File: config.mk
export PLATFORM = asap7
export DESIGN_NAME = react_ctrl
export DESIGN_NICKNAME = d
export VERILOG_FILES = /design/src/rtl/react_ctrl.sv
export SDC_FILE = /design/constraint.sdc
export NUM_CORES = 1
export LEC_CHECK = 0
export BUFFER_PORTS_ARGS = -buffer_cell BUFx2_ASAP7_75t_R
export CAP_MARGIN = 20
export CORE_ASPECT_RATIO = 1.75
export CORE_MARGIN = 1.2
export CORE_UTILIZATION = 42
export CORNER = BC
export DETAILED_ROUTE_END_ITERATION = 8
export PLACE_DENSITY_LB_ADDON = 0.12
export SLEW_MARGIN = 20
export SYNTH_ARGS = -nofsm -noshare
export SYNTH_HDL_FRONTEND = slang
export SYNTH_SLANG_ARGS = --single-unit
File: constraint.sdc
# times in ps, capacitances in fF
create_clock -name sysclk -period 460 [get_ports sysclk]
set_input_delay 69 -clock sysclk [delete_from_list [all_inputs] [get_ports sysclk]]
set_output_delay 69 -clock sysclk [all_outputs]
set_load 5 [all_outputs]
File: src/rtl/react_ctrl.sv
// ---------------------------------------------------------------------------
// react_ctrl -- reaction-time game controller.
//
// A press in IDLE arms a trial with a pseudo-random delay. The GO lamp lights
// when the delay expires, and the player's reaction time is counted in BCD
// milliseconds until the next press. Pressing before GO is a foul. The best
// valid time of the session is kept until the next reset.
//
// Ports
//   sysclk   in   1  sole clock, rising edge
//   BTNU     in   1  synchronous active-high reset
//   tick_ms  in   1  one-cycle pulse per millisecond
//   btn      in   1  debounced reaction button (level, active-high)
//   led_go   out  1  GO lamp, high only while in GO
//   bcd      out 16  current / last time, 4 BCD digits, MSD in [15:12]
//   best     out 16  best valid time this session, 4 BCD digits
//   flag     out  2  00 IDLE, 01 ARM, 10 GO or DONE, 11 FOUL
// ---------------------------------------------------------------------------
module react_ctrl #(
    parameter int          MIN_DELAY_MS = 1000,
    parameter logic [15:0] LFSR_SEED    = 16'hACE1
) (
    input  logic        sysclk,
    input  logic        BTNU,
    input  logic        tick_ms,
    input  logic        btn,
    output logic        led_go,
    output logic [15:0] bcd,
    output logic [15:0] best,
    output logic [1:0]  flag
);

    // Wide enough for MIN_DELAY_MS + 2047, the largest delay that can be latched.
    localparam int          CNT_W   = $clog2(MIN_DELAY_MS + 2048);
    localparam logic [15:0] BCD_MAX = 16'h9999;

    typedef enum logic [2:0] {S_IDLE, S_ARM, S_GO, S_DONE, S_FOUL} state_t;

    state_t           state;
    state_t           next_state;
    logic             btn_r;
    logic             btn_prev;
    logic             btn_seen_low;
    logic             press;
    logic [15:0]      lfsr;
    logic [CNT_W-1:0] delay_cnt;
    logic             arm_expire;
    logic             go_timeout;
    logic [1:0]       flag_d;
    logic             led_go_d;

    // Per-digit BCD increment; 9999 saturates instead of wrapping.
    function automatic logic [15:0] bcd_inc(input logic [15:0] v);
        logic [15:0] r;
        logic        carry;
        r     = v;
        carry = 1'b1;
        if (v != BCD_MAX) begin
            for (int i = 0; i < 4; i++) begin
                if (carry) begin
                    if (r[i*4 +: 4] == 4'd9) begin
                        r[i*4 +: 4] = 4'd0;
                    end else begin
                        r[i*4 +: 4] = r[i*4 +: 4] + 4'd1;
                        carry       = 1'b0;
                    end
                end
            end
        end
        return r;
    endfunction

    // Fibonacci LFSR, taps 16,14,13,11 (stage 16 is the MSB), shifting left.
    function automatic logic [15:0] lfsr_step(input logic [15:0] s);
        return {s[14:0], s[15] ^ s[13] ^ s[12] ^ s[10]};
    endfunction

    // Press detection. btn_seen_low samples the raw button so that a button
    // held through reset release cannot look like a fresh rising edge.
    always_ff @(posedge sysclk) begin
        if (BTNU) begin
            btn_r        <= 1'b0;
            btn_prev     <= 1'b0;
            btn_seen_low <= 1'b0;
        end else begin
            btn_r        <= btn;
            btn_prev     <= btn_r;
            btn_seen_low <= btn_seen_low | ~btn;
        end
    end

    assign press = btn_r & ~btn_prev & btn_seen_low;

    // Free-running random source, advances every cycle in every state.
    always_ff @(posedge sysclk) begin
        if (BTNU) lfsr <= LFSR_SEED;
        else      lfsr <= lfsr_step(lfsr);
    end

    // A tick with one count left is the expiring tick.
    assign arm_expire = tick_ms && (delay_cnt <= CNT_W'(1));
    assign go_timeout = tick_ms && (bcd == BCD_MAX);

    // FSM: state register
    always_ff @(posedge sysclk) begin
        if (BTNU) state <= S_IDLE;
        else      state <= next_state;
    end

    // FSM: next state. Press has priority over a coincident tick in ARM and GO.
    always_comb begin
        next_state = state;
        unique case (state)
            S_IDLE:         if (press) next_state = S_ARM;
            S_ARM: begin
                if (press)           next_state = S_FOUL;
                else if (arm_expire) next_state = S_GO;
            end
            S_GO:           if (press || go_timeout) next_state = S_DONE;
            S_DONE, S_FOUL: if (press) next_state = S_ARM;
            default:        next_state = S_IDLE;
        endcase
    end

    // FSM: outputs, decoded from the state register then registered
    always_comb begin
        flag_d   = 2'b00;
        led_go_d = 1'b0;
        case (state)
            S_ARM:  flag_d = 2'b01;
            S_GO: begin
                flag_d   = 2'b10;
                led_go_d = 1'b1;
            end
            S_DONE: flag_d = 2'b10;
            S_FOUL: flag_d = 2'b11;
            default: ;
        endcase
    end

    always_ff @(posedge sysclk) begin
        if (BTNU) begin
            flag   <= 2'b00;
            led_go <= 1'b0;
        end else begin
            flag   <= flag_d;
            led_go <= led_go_d;
        end
    end

    // Delay counter, reaction time and best time
    always_ff @(posedge sysclk) begin
        if (BTNU) begin
            delay_cnt <= '0;
            bcd       <= 16'h0000;
            best      <= BCD_MAX;
        end else begin
            case (state)
                S_IDLE, S_DONE, S_FOUL: begin
                    if (press) begin
                        delay_cnt <= CNT_W'(MIN_DELAY_MS) + CNT_W'(lfsr[10:0]);
                        bcd       <= 16'h0000;
                    end
                end
                S_ARM: begin
                    if (press) begin
                        bcd <= BCD_MAX;
                    end else if (tick_ms && (delay_cnt != '0)) begin
                        delay_cnt <= delay_cnt - CNT_W'(1);
                    end
                end
                S_GO: begin
                    // A press freezes bcd; BCD digits order the same as binary.
                    // Timeout leaves best alone since it takes the tick branch.
                    if (press) begin
                        if (bcd < best) best <= bcd;
                    end else if (tick_ms) begin
                        bcd <= bcd_inc(bcd);
                    end
                end
                default: ;
            endcase
        end
    end

endmodule

==> results of run 1 <==
## flip-flops by register name (all words and copies together) (netlist names)
| register | flops |
|---|---|
| bcd | 16 |
| best | 16 |
| btn_prev | 1 |
| btn_r | 1 |
| btn_seen_low | 1 |
| delay_cnt | 12 |
| flag | 2 |
| led_go | 1 |
| lfsr | 16 |
| state | 3 |
## cells by family (layout without fill, tap and decap cells)
family / count (synthesis) / in the layout / share of synthesized area [%]
buffers and inverters: 75 / 106 / 8.70
flip-flops: 69 / 69 / 35.4
XOR/XNOR: 17 / 17 / 4.85
AO/OA/AOI/OAI: 135 / 135 / 27.9
adder cells (fa/ha/maj): 1 / 1 / 0.231
AND/OR/NAND/NOR: 143 / 143 / 23.0
## worst max-delay path by stage
stage | endpoint | slack, ps | depth (start not counted)
6_report | bcd[9] | 179 | 7
5_1_grt | bcd[8] | 167 | 7
4_1_cts | bcd[9] | 181 | 7
3_5_place_dp | bcd[9] | 175 | 7
3_3_place_gp | bcd[11] | 184 | 7
2_1_floorplan | bcd[14] | 227 | 8
## power by group
group          switching, mW  internal (mW)
Sequential            0.0278          0.254
Combinational          0.108         0.0857
Clock                 0.0835          0.116
## metrics by stage
step	power, mW	cell area, sq um
after floorplan	0.468	56.8
after global placement	0.482	60.7
after detailed placement	0.483	60.7
after CTS	0.677	62.9
after global routing	0.693	62.9
final	0.675	62.9
## Yosys cell counts, drive strengths merged
| master | number |
|---|---|
| OR5 | 3 |
| MAJ | 1 |
| AOI211 | 4 |
| OA211 | 23 |
| OA21 | 20 |
| NOR2 | 20 |
| INV | 49 |
| XNOR2 | 10 |
| XOR2 | 7 |
| AO31 | 2 |
| DFFHQN | 69 |
| AO21 | 36 |
| OA31 | 1 |
| NOR3 | 1 |
| OR2 | 4 |
| AO211 | 2 |
| OAI21 | 4 |
| AO221 | 8 |
| AND2 | 19 |
| BUF | 26 |
| AND4 | 14 |
| OR4 | 8 |
| OAI22 | 3 |
| AOI21 | 14 |
| AO33 | 1 |
| AND5 | 2 |
| AO32 | 6 |
| OA22 | 4 |
| AND3 | 12 |
| AOI22 | 2 |
| OR3 | 12 |
| AO22 | 5 |
| NAND2 | 48 |
## final cells by class
| cell class | instances | area share [%] |
|---|---|---|
| clock buffers | 15 | 3.32 |
| clock inverters | 1 | 0.116 |
| inverters | 49 | 4.01 |
| multi-input cells | 296 | 50.5 |
| flip-flops and latches | 69 | 32.0 |
| well taps | 112 | 5.19 |
| repair buffers | 41 | 4.82 |
## per-layer routing
metal	up-vias	GRT usage (%)	share of wire [%]
M1	1594	-	-
M4	45	1.61	4.6
M7	-	0	0
M2	2125	13.5	35
M3	149	17.3	58
M5	0	1.97	2.6
M6	0	0	0
==> results.py, run 1 <==
metrics = {
    "timing": {
        "hold_violations": 0,
        "timing.slew.headroom_pct": 60.5,
        "fin_worst_skew_ps": 3.48,
        "final.setup.worst_slack_ps": 179,
        "rsz_0062_raised_after_global_routing": "no",
        "timing_worst_slew_pin_value_ps": 126,
        "clock.fmax_mhz": 3560,
        "maxSlewViolCount": 0,
        "totalNegativeSetupSlack_ps": 0,
        "post-route-min-period_ps": 281,
        "finalSetupViolations": 0,
        "timing.hold.ws_ps": 26.8,
        "period_utilization_pct": 61.1,
    },
    "critical_path": {
        "worst_path_most_repeated_cell": "AO21x1_ASAP7_75t_R",
        "crit_family": "simple AND/OR/NAND/NOR gates",
        "crit_slowest_cell": "AND3x1_ASAP7_75t_R",
        "rr_endpoint": "bcd[9]",
        "worst-r2r-cell-count": 7,
        "worstSetupEndpointType": "flip-flop",
        "regToRegSetupSlack_ps": 179,
        "worstSetupStartpoint": "state[1]",
        "slowest_delay_ps": 67,
        "cp.arrival_ps": 327,
        "r2r_start": "state[1]",
        "critical_path.max_fanout": 21,
        "setup.worst_path.start_class": "flip-flop",
        "required_ps": 506,
        "crit_type": "reg -> reg",
        "crit_buf_inv": 1,
        "cells_along_the_critical_path": "INVx1 > AND3x1 > AOI22x1 > AO21x1 > OR3x1 > AO21x1 > AO32x1",
    },
    "global_routing": {
        "grt_pass1_wl_microns": 1860,
        "first_global_vias": 3924,
        "grt.total_usage_pct": 7.21,
        "grt-ovfl-total": 0,
        "pin_count_of_the_biggest_net_entering_global_routing": 36,
    },
    "finish": {
        "num_antenna_cells": 0,
        "layout-drive-gt1-share_pct": 35.7,
        "final_net_count": 470,
        "areaGrowthSynthToFinish_pct": 10.6,
        "sequential_cell_area_sq_um": 20.1,
        "mostFrequentLayoutCells": "DFFHQNx1_ASAP7_75t_R, NAND2x1_ASAP7_75t_R, BUFx2_ASAP7_75t_R",
        "fill_cell_count": 697,
        "finish.utilization_pct": 47.5,
        "multi_input_area_sq_um": 31.8,
        "final-instance-count-excl-fill": 583,
        "mostFrequentLayoutCell": "DFFHQNx1_ASAP7_75t_R",
    },
    "detailed_routing": {
        "post_drt_wl_per_cell_microns": 1.97,
        "wl_m4_microns": 53,
        "routed-via-count": 3913,
        "final_antenna_net_count": 0,
        "first_pass_iters": 4,
        "detail_route.wirelength.m2_microns": 400,
        "detail_route.iter0.violations": 73,
        "post_drt_via_cell_ratio": 6.71,
        "remaining_drc_errors": 0,
        "detailroute.wirelength.m3_microns": 666,
        "wl_microns": 1150,
    },
    "floorplan": {
        "fp.coreArea_sq_um": 132,
        "ioPinCount": 39,
        "effective_utilization_at_floorplan_pct": 43.0,
        "fp.dieArea_sq_um": 199,
        "die_width_microns": 11.2,
        "die_y_microns": 17.8,
        "number_of_rows_created_at_floorplan": 56,
    },
    "clock_network": {
        "clkSinkCount": 69,
        "path_clk_slew_ps": 17,
        "ctsRootBufferMaster": "BUFx4_ASAP7_75t_R",
        "post_cts_hold_buffer_count": 0,
        "cts_tree": "done",
        "cts_buffer_depth": 2,
        "latest_clock_arrival_within_the_worst_skew_pair_ps": 47,
        "cts.repair_timing.setup_buffer_count": 0,
        "cts-buffers-inserted": 9,
        "cts.htree.levels": 3,
        "postCtsResizedCells": 0,
    },
    "min_path": {
        "timing.hold.worst_endpoint": "btn_seen_low",
        "hold_path_startpoint": "btn",
        "hold_class": "in -> reg",
        "hold-path-cell-count": 2,
    },
    "place": {
        "finalWeightedCongestion": 0.547,
        "place_ws_ps": 175,
        "io_buffer_count": 38,
        "placedCellCount": 567,
        "place_hpwl_microns": 850,
    },
    "synth": {
        "synth_top_area_cell": "DFFHQNx1_ASAP7_75t_R",
        "netlist-cell-type-count": 41,
        "synth_sequential_area_ratio_pct": 35.4,
        "postSynthRegisterBits": 69,
        "yosysWarningCount": 1,
        "post_synth.cell_area_avg_sq_um": 0.129,
        "syn-num-nets": 444,
        "post_synth_instance_area_sq_um": 56.8,
        "synthesized_instance_count": 440,
        "synth_top_cells_by_area": "DFFHQNx1_ASAP7_75t_R, NAND2x1_ASAP7_75t_R, AO21x1_ASAP7_75t_R, OA211x2_ASAP7_75t_R, OA21x2_ASAP7_75t_R",
        "synthDominantCellAreaShare_pct": 35.4,
    },
    "pwr": {
        "peak_supply_drop_v": 0.00257,
        "p_leak_nw": 40.7,
        "powerDensity_mw_per_mm2": 10700,
    },
    "flow_run": {
        "drv.max_cap_violation_count": 0,
    },
    "outcome": {
        "status": "complete, no violations",
    },
}
(Power assumes the default switching activity.)
==> run 2: changes to the inputs <==
--- a/config.mk
+++ b/config.mk
@@ -5,6 +5,7 @@
 export SDC_FILE = /design/constraint.sdc
 export NUM_CORES = 1
 export LEC_CHECK = 0
+export ABC_AREA = 1
 export BUFFER_PORTS_ARGS = -buffer_cell BUFx2_ASAP7_75t_R
 export CAP_MARGIN = 20
 export CORE_ASPECT_RATIO = 1.75
==> constraint.sdc (replaced) <==
# times in ps, capacitances in fF
create_clock -name sysclk -period 290 [get_ports sysclk]
set_input_delay 43.5 -clock sysclk [delete_from_list [all_inputs] [get_ports sysclk]]
set_output_delay 43.5 -clock sysclk [all_outputs]
set_load 5 [all_outputs]
==> run 2 against run 1 <==
Compared with the run above:
- sequential share of layout area shrank 5.1 points
- power increased by 120%
- critical endpoint is now bcd[10]
- non-clock buffer count is 5 higher
- core utilization barely moved
==> results.py, run 2 <==
metrics = {
    "critical_path": {
        "worst_path_most_repeated_cell": "NAND2x1_ASAP7_75t_R",
        "crit_slowest_cell": "DFFHQNx1_ASAP7_75t_R",
        "regToRegSetupSlack_ps": 31,
        "cells_along_the_critical_path": "INVx1 > AND3x1 > NAND2x1 > NAND2x1 > NAND2x1 > AOI21x1 > BUFx6f > NAND3x1 > AOI21x1",
        "crit_type": "reg -> reg",
        "slowest_delay_ps": 56,
        "worstSetupEndpointType": "flip-flop",
        "setup.worst_path.start_class": "flip-flop",
        "rr_endpoint": "bcd[10]",
        "cp.arrival_ps": 293,
        "required_ps": 324,
        "worst-r2r-cell-count": 9,
        "r2r_start": "state[1]",
        "crit_buf_inv": 2,
        "critical_path.max_fanout": 11,
        "critical_path_cell_count": 9,
        "crit_family": "simple AND/OR/NAND/NOR gates",
    },
    "min_path": {
        "hold-path-cell-count": 3,
        "hold_path_startpoint": "btn",
        "timing.hold.worst_endpoint": "btn_r",
        "hold_class": "in -> reg",
    },
    "detailed_routing": {
        "detail_route.wirelength.m2_microns": 450,
        "post_drt_via_cell_ratio": 6.17,
        "detail_route.iter0.violations": 54,
        "remaining_drc_errors": 0,
        "final_antenna_net_count": 0,
        "post_drt_wl_per_cell_microns": 1.83,
        "wl_m4_microns": 39,
        "first_pass_iters": 4,
        "routed-via-count": 4327,
        "wl_microns": 1290,
        "detailroute.wirelength.m3_microns": 768,
    },
    "pwr": {
        "swShare_pct": 42.4,
        "p_leak_nw": 48.0,
        "share_clk_of_total_power_pct": 18.0,
        "cellInternalPower_uw": 856,
        "combinationalPowerShare_pct": 47.5,
        "p_seq_share_pct": 34.5,
        "switchingPower_uw": 631,
        "peak_supply_drop_v": 0.00545,
        "power_mw": 1.49,
        "powerDensity_mw_per_mm2": 19900,
    },
    "finish": {
        "final_net_count": 580,
        "regs_by_ff_count": "bcd: 16 flops, best: 16 flops, lfsr: 16 flops",
        "finish.utilization_pct": 47.5,
        "fill_cell_count": 843,
        "mostFrequentLayoutCells": "NAND2x1_ASAP7_75t_R, NOR2x1_ASAP7_75t_R, DFFHQNx1_ASAP7_75t_R",
        "layout-drive-gt1-share_pct": 25.4,
        "areaGrowthSynthToFinish_pct": 9.97,
        "num_antenna_cells": 0,
        "mostFrequentLayoutCell": "NAND2x1_ASAP7_75t_R",
    },
    "place": {
        "place_hpwl_microns": 1010,
        "finalWeightedCongestion": 0.545,
        "io_buffer_count": 38,
        "place_ws_ps": 38.9,
    },
    "clock_network": {
        "cts_tree": "done",
        "cts.repair_timing.setup_buffer_count": 0,
        "postCtsResizedCells": 0,
        "clkSinkCount": 69,
        "cts_buffer_depth": 2,
        "latest_clock_arrival_within_the_worst_skew_pair_ps": 47,
        "path_clk_slew_ps": 18,
        "cts.htree.levels": 3,
        "post_cts_hold_buffer_count": 0,
        "ctsRootBufferMaster": "BUFx4_ASAP7_75t_R",
        "cts-buffers-inserted": 9,
    },
    "timing": {
        "rsz_0062_raised_after_global_routing": "no",
        "timing.slew.headroom_pct": 65.8,
        "maxSlewViolCount": 0,
        "clock.fmax_mhz": 3850,
        "totalNegativeSetupSlack_ps": 0,
        "final.setup.worst_slack_ps": 30.5,
        "timing.hold.ws_ps": 7.55,
        "period_utilization_pct": 89.5,
        "finalSetupViolations": 0,
        "post-route-min-period_ps": 259,
        "timing_worst_slew_pin_value_ps": 109,
        "hold_violations": 0,
        "fin_worst_skew_ps": 3.37,
    },
    "synth": {
        "netlist-cell-type-count": 33,
        "syn-num-nets": 545,
        "postSynthRegisterBits": 69,
        "post_synth.cell_area_avg_sq_um": 0.126,
        "synth_ff_type": "DFFHQNx1_ASAP7_75t_R",
        "synthesized_instance_count": 541,
        "post_synth_instance_area_sq_um": 68.0,
        "synth_top_cells_by_area": "DFFHQNx1_ASAP7_75t_R, AOI21x1_ASAP7_75t_R, NAND2x1_ASAP7_75t_R, NOR2x1_ASAP7_75t_R, OAI21x1_ASAP7_75t_R",
        "synth_sequential_area_ratio_pct": 29.6,
        "post_synth_most_frequent_cells": "NAND2x1_ASAP7_75t_R, NOR2x1_ASAP7_75t_R, DFFHQNx1_ASAP7_75t_R",
        "post-synth-top-count-cell": "NAND2x1_ASAP7_75t_R",
        "async_reset_ff_share_pct": 0,
        "synthDominantCellAreaShare_pct": 29.6,
        "synth_top_area_cell": "DFFHQNx1_ASAP7_75t_R",
        "yosysWarningCount": 1,
    },
    "global_routing": {
        "pin_count_of_the_biggest_net_entering_global_routing": 53,
        "first_global_vias": 4326,
        "grt_pass1_wl_microns": 2100,
        "grt.total_usage_pct": 7.01,
        "grt-ovfl-total": 0,
    },
    "floorplan": {
        "effective_utilization_at_floorplan_pct": 43.2,
        "fp.dieArea_sq_um": 231,
        "fp.coreArea_sq_um": 157,
        "die_y_microns": 19.2,
        "die_width_microns": 12.0,
        "ioPinCount": 39,
        "number_of_rows_created_at_floorplan": 61,
    },
    "flow_run": {
        "drv.max_cap_violation_count": 0,
    },
    "outcome": {
        "status": "complete, no violations",
    },
}
## run 2: cell families after synthesis
| group | count (synthesis) | synth area share, % |
|---|---|---|
| AO/OA/AOI/OAI | 139 | 22.9 |
| AND/OR/NAND/NOR | 219 | 33.7 |
| flip-flops | 69 | 29.6 |
| XOR/XNOR | 23 | 5.43 |
| buffers and inverters | 91 | 8.39 |
## run 2: cell type report
| class | count | area [sq um] | area share, % |
|---|---|---|---|
| clock buffers | 14 | 1.69 | 2.26 |
| multi-input cells | 381 | 42.2 | 56.4 |
| inverters | 69 | 3.59 | 4.80 |
| flip-flops and latches | 69 | 20.1 | 26.9 |
| repair buffers | 46 | 3.65 | 4.88 |
| well taps | 122 | 3.56 | 4.76 |
## run 2: worst max-delay path by stage
| stage | startpoint | to | slack [ps] |
|---|---|---|---|
| after global routing | state[1] | bcd[10] | 19 |
| after detailed placement | state[2] | bcd[9] | 39 |
| final | state[1] | bcd[10] | 31 |
| after global placement | state[2] | bcd[9] | 41 |
| after CTS | state[1] | bcd[10] | 33 |
| after floorplan | bcd[15] | best[0] | 57 |
## run 2: through the flow
step                std cells  cell area, sq um
global route              701              74.8
finish                    701              74.8
CTS                       701              74.8
detailed placement        687              73.1
global placement          687              73.1
floorplan                 541              68.0
## run 2: metal layers
metal  part of all wire [%]  global-route usage [%]
M7                        0                       0
M5                      2.0                    1.68
M4                      3.0                    1.25
M3                       60                    17.8
M6                        0                       0
M2                       35                    12.6
## run 2: power groups by stage
| stage | sequential [mW] | clock (mW) | combinational (mW) |
|---|---|---|---|
| final | 0.513 | 0.267 | 0.707 |
| after global routing | 0.517 | 0.282 | 0.742 |
| after CTS | 0.514 | 0.271 | 0.713 |
| after detailed placement | 0.527 | 0 | 0.711 |
| after global placement | 0.527 | 0 | 0.708 |
| after floorplan | 0.511 | 0 | 0.653 |
## run 2: worst reg2reg max path: cells and delay by family (launching register included)
family / cells / stage delay, ps
AND/OR/NAND/NOR: 5 / 100
flip-flops: 1 / 56
buffers and inverters: 2 / 53
AO/OA/AOI/OAI: 2 / 38
==> run 3: changes to the inputs <==
--- a/config.mk
+++ b/config.mk
@@ -8,6 +8,8 @@
 export ABC_AREA = 1
 export BUFFER_PORTS_ARGS = -buffer_cell BUFx2_ASAP7_75t_R
 export CAP_MARGIN = 20
+export CELL_PAD_IN_SITES_DETAIL_PLACEMENT = 1
+export CELL_PAD_IN_SITES_GLOBAL_PLACEMENT = 1
 export CORE_ASPECT_RATIO = 1.75
 export CORE_MARGIN = 1.2
 export CORE_UTILIZATION = 42
==> run 3 against run 2 <==
Compared with the run above:
- sequential share of layout area down 0.37 points
- non-clock buffer count increased by 3
- clock power grew 37%
- flip-flop and latch count unchanged
- critical path type unchanged
- critical endpoint is now bcd[11]
- largest cell class unchanged
==> results.py, run 3 (synthesized netlist as in run 2, its figures left out) <==
metrics = {
    "outcome": {
        "status": "complete, no violations",
    },
    "finish": {
        "num_antenna_cells": 0,
        "fill_cell_count": 1063,
        "final-instance-count-excl-fill": 705,
        "areaGrowthSynthToFinish_pct": 11.5,
        "regs_by_ff_count": "bcd: 16 flops, best: 16 flops, lfsr: 16 flops",
        "final_net_count": 583,
        "mostFrequentLayoutCell": "NAND2x1_ASAP7_75t_R",
        "multi_input_area_sq_um": 42.2,
        "mostFrequentLayoutCells": "NAND2x1_ASAP7_75t_R, NOR2x1_ASAP7_75t_R, DFFHQNx1_ASAP7_75t_R",
        "finish.utilization_pct": 48.2,
        "layout-drive-gt1-share_pct": 25.9,
        "sequential_cell_area_sq_um": 20.1,
    },
    "clock_network": {
        "cts_tree": "done",
        "cts.repair_timing.setup_buffer_count": 0,
        "ctsRootBufferMaster": "BUFx4_ASAP7_75t_R",
        "postCtsResizedCells": 0,
        "cts.htree.levels": 3,
        "latest_clock_arrival_within_the_worst_skew_pair_ps": 49,
        "cts-buffers-inserted": 9,
        "cts_buffer_depth": 2,
        "clkSinkCount": 69,
        "path_clk_slew_ps": 19,
        "post_cts_hold_buffer_count": 0,
    },
    "min_path": {
        "hold-path-cell-count": 3,
        "hold_path_startpoint": "btn",
        "timing.hold.worst_endpoint": "btn_r",
        "hold_class": "in -> reg",
    },
    "pwr": {
        "powerDensity_mw_per_mm2": 21100,
        "peak_supply_drop_v": 0.00705,
        "p_leak_nw": 49.1,
    },
    "place": {
        "placedCellCount": 690,
        "place_hpwl_microns": 1090,
        "finalWeightedCongestion": 0.528,
        "place_ws_ps": 34.8,
        "io_buffer_count": 38,
    },
    "global_routing": {
        "first_global_vias": 4507,
        "grt_pass1_wl_microns": 2240,
        "grt.total_usage_pct": 7.46,
        "pin_count_of_the_biggest_net_entering_global_routing": 53,
        "grt-ovfl-total": 0,
    },
    "floorplan": {
        "fp.coreArea_sq_um": 157,
        "fp.dieArea_sq_um": 231,
        "ioPinCount": 39,
        "die_width_microns": 12.0,
        "die_y_microns": 19.2,
        "number_of_rows_created_at_floorplan": 61,
        "effective_utilization_at_floorplan_pct": 43.2,
    },
    "timing": {
        "timing_worst_slew_pin_value_ps": 117,
        "timing.slew.headroom_pct": 63.5,
        "totalNegativeSetupSlack_ps": 0,
        "fin_worst_skew_ps": 4.86,
        "finalSetupViolations": 0,
        "period_utilization_pct": 87.7,
        "clock.fmax_mhz": 3930,
        "maxSlewViolCount": 0,
        "hold_violations": 0,
        "final.setup.worst_slack_ps": 35.8,
        "timing.hold.ws_ps": 5.71,
        "post-route-min-period_ps": 254,
        "rsz_0062_raised_after_global_routing": "no",
    },
    "detailed_routing": {
        "first_pass_iters": 3,
        "detail_route.iter0.violations": 41,
        "post_drt_wl_per_cell_microns": 1.93,
        "remaining_drc_errors": 0,
        "wl_microns": 1360,
        "detail_route.wirelength.m2_microns": 475,
        "post_drt_via_cell_ratio": 6.09,
        "routed-via-count": 4294,
        "final_antenna_net_count": 0,
        "wl_m4_microns": 42,
        "detailroute.wirelength.m3_microns": 822,
    },
    "critical_path": {
        "rr_endpoint": "bcd[11]",
        "r2r_start": "state[1]",
        "setup.worst_path.start_class": "flip-flop",
        "critical_path.max_fanout": 11,
        "worstSetupEndpointType": "flip-flop",
        "regToRegSetupSlack_ps": 36,
        "required_ps": 328,
        "worst-r2r-cell-count": 9,
        "crit_type": "reg -> reg",
        "cp.arrival_ps": 292,
    },
    "flow_run": {
        "drv.max_cap_violation_count": 0,
    },
}
run 3: worst max-delay path by stage:
stage | slack, ps | to | startpoint | depth (start not counted)
CTS | 35 | bcd[9] | state[1] | 9
floorplan | 57 | best[0] | bcd[15] | 11
detailed placement | 35 | bcd[9] | state[0] | 10
global placement | 39 | bcd[2] | state[1] | 9
global route | 25 | bcd[9] | state[1] | 9
finish | 36 | bcd[11] | state[1] | 9
run 3: worst max-delay path: stages (launching register included):
cell	delay, ps
DFFHQNx1_ASAP7_75t_R	56
INVx1_ASAP7_75t_R	26
AND3x1_ASAP7_75t_R	47
NAND2x1_ASAP7_75t_R	12
NAND2x1_ASAP7_75t_R	13
NAND2x1_ASAP7_75t_R	8
AOI21x1_ASAP7_75t_R	27
BUFx6f_ASAP7_75t_R	26
NAND3x1_ASAP7_75t_R	11
AOI21x1_ASAP7_75t_R	10
run 3: where the power goes:
group	switching [mW]	internal, mW	leakage [nW]	total, mW
clock network	0.143	0.224	2.27	0.367
registers	0.0690	0.445	10.8	0.514
logic	0.444	0.274	36.1	0.718
run 3: layer usage:
metal	vias to the layer above	track usage, %	share of wire [%]
M2	2374	13.3	35
M7	-	0	0
M5	0	1.63	1.7
M4	24	1.52	3.1
M1	1811	-	-
M6	0	0	0
M3	85	19.0	60
run 3: area by class of cell:
type / instances / area share (%)
Multi-Input combinational cell: 381 / 55.6
Sequential cell: 69 / 26.5
Timing Repair Buffer: 49 / 5.08
Inverter: 69 / 4.73
Tap cell: 122 / 4.69
Clock buffer: 13 / 3.10
Clock inverter: 2 / 0.231
run 3: stage by stage:
step	instance area, sq um	total power, mW
4_1_cts	75.8	1.61
5_1_grt	75.8	1.65
3_5_place_dp	73.3	1.25
3_3_place_gp	73.3	1.24
2_1_floorplan	68.0	1.16
6_report	75.8	1.60
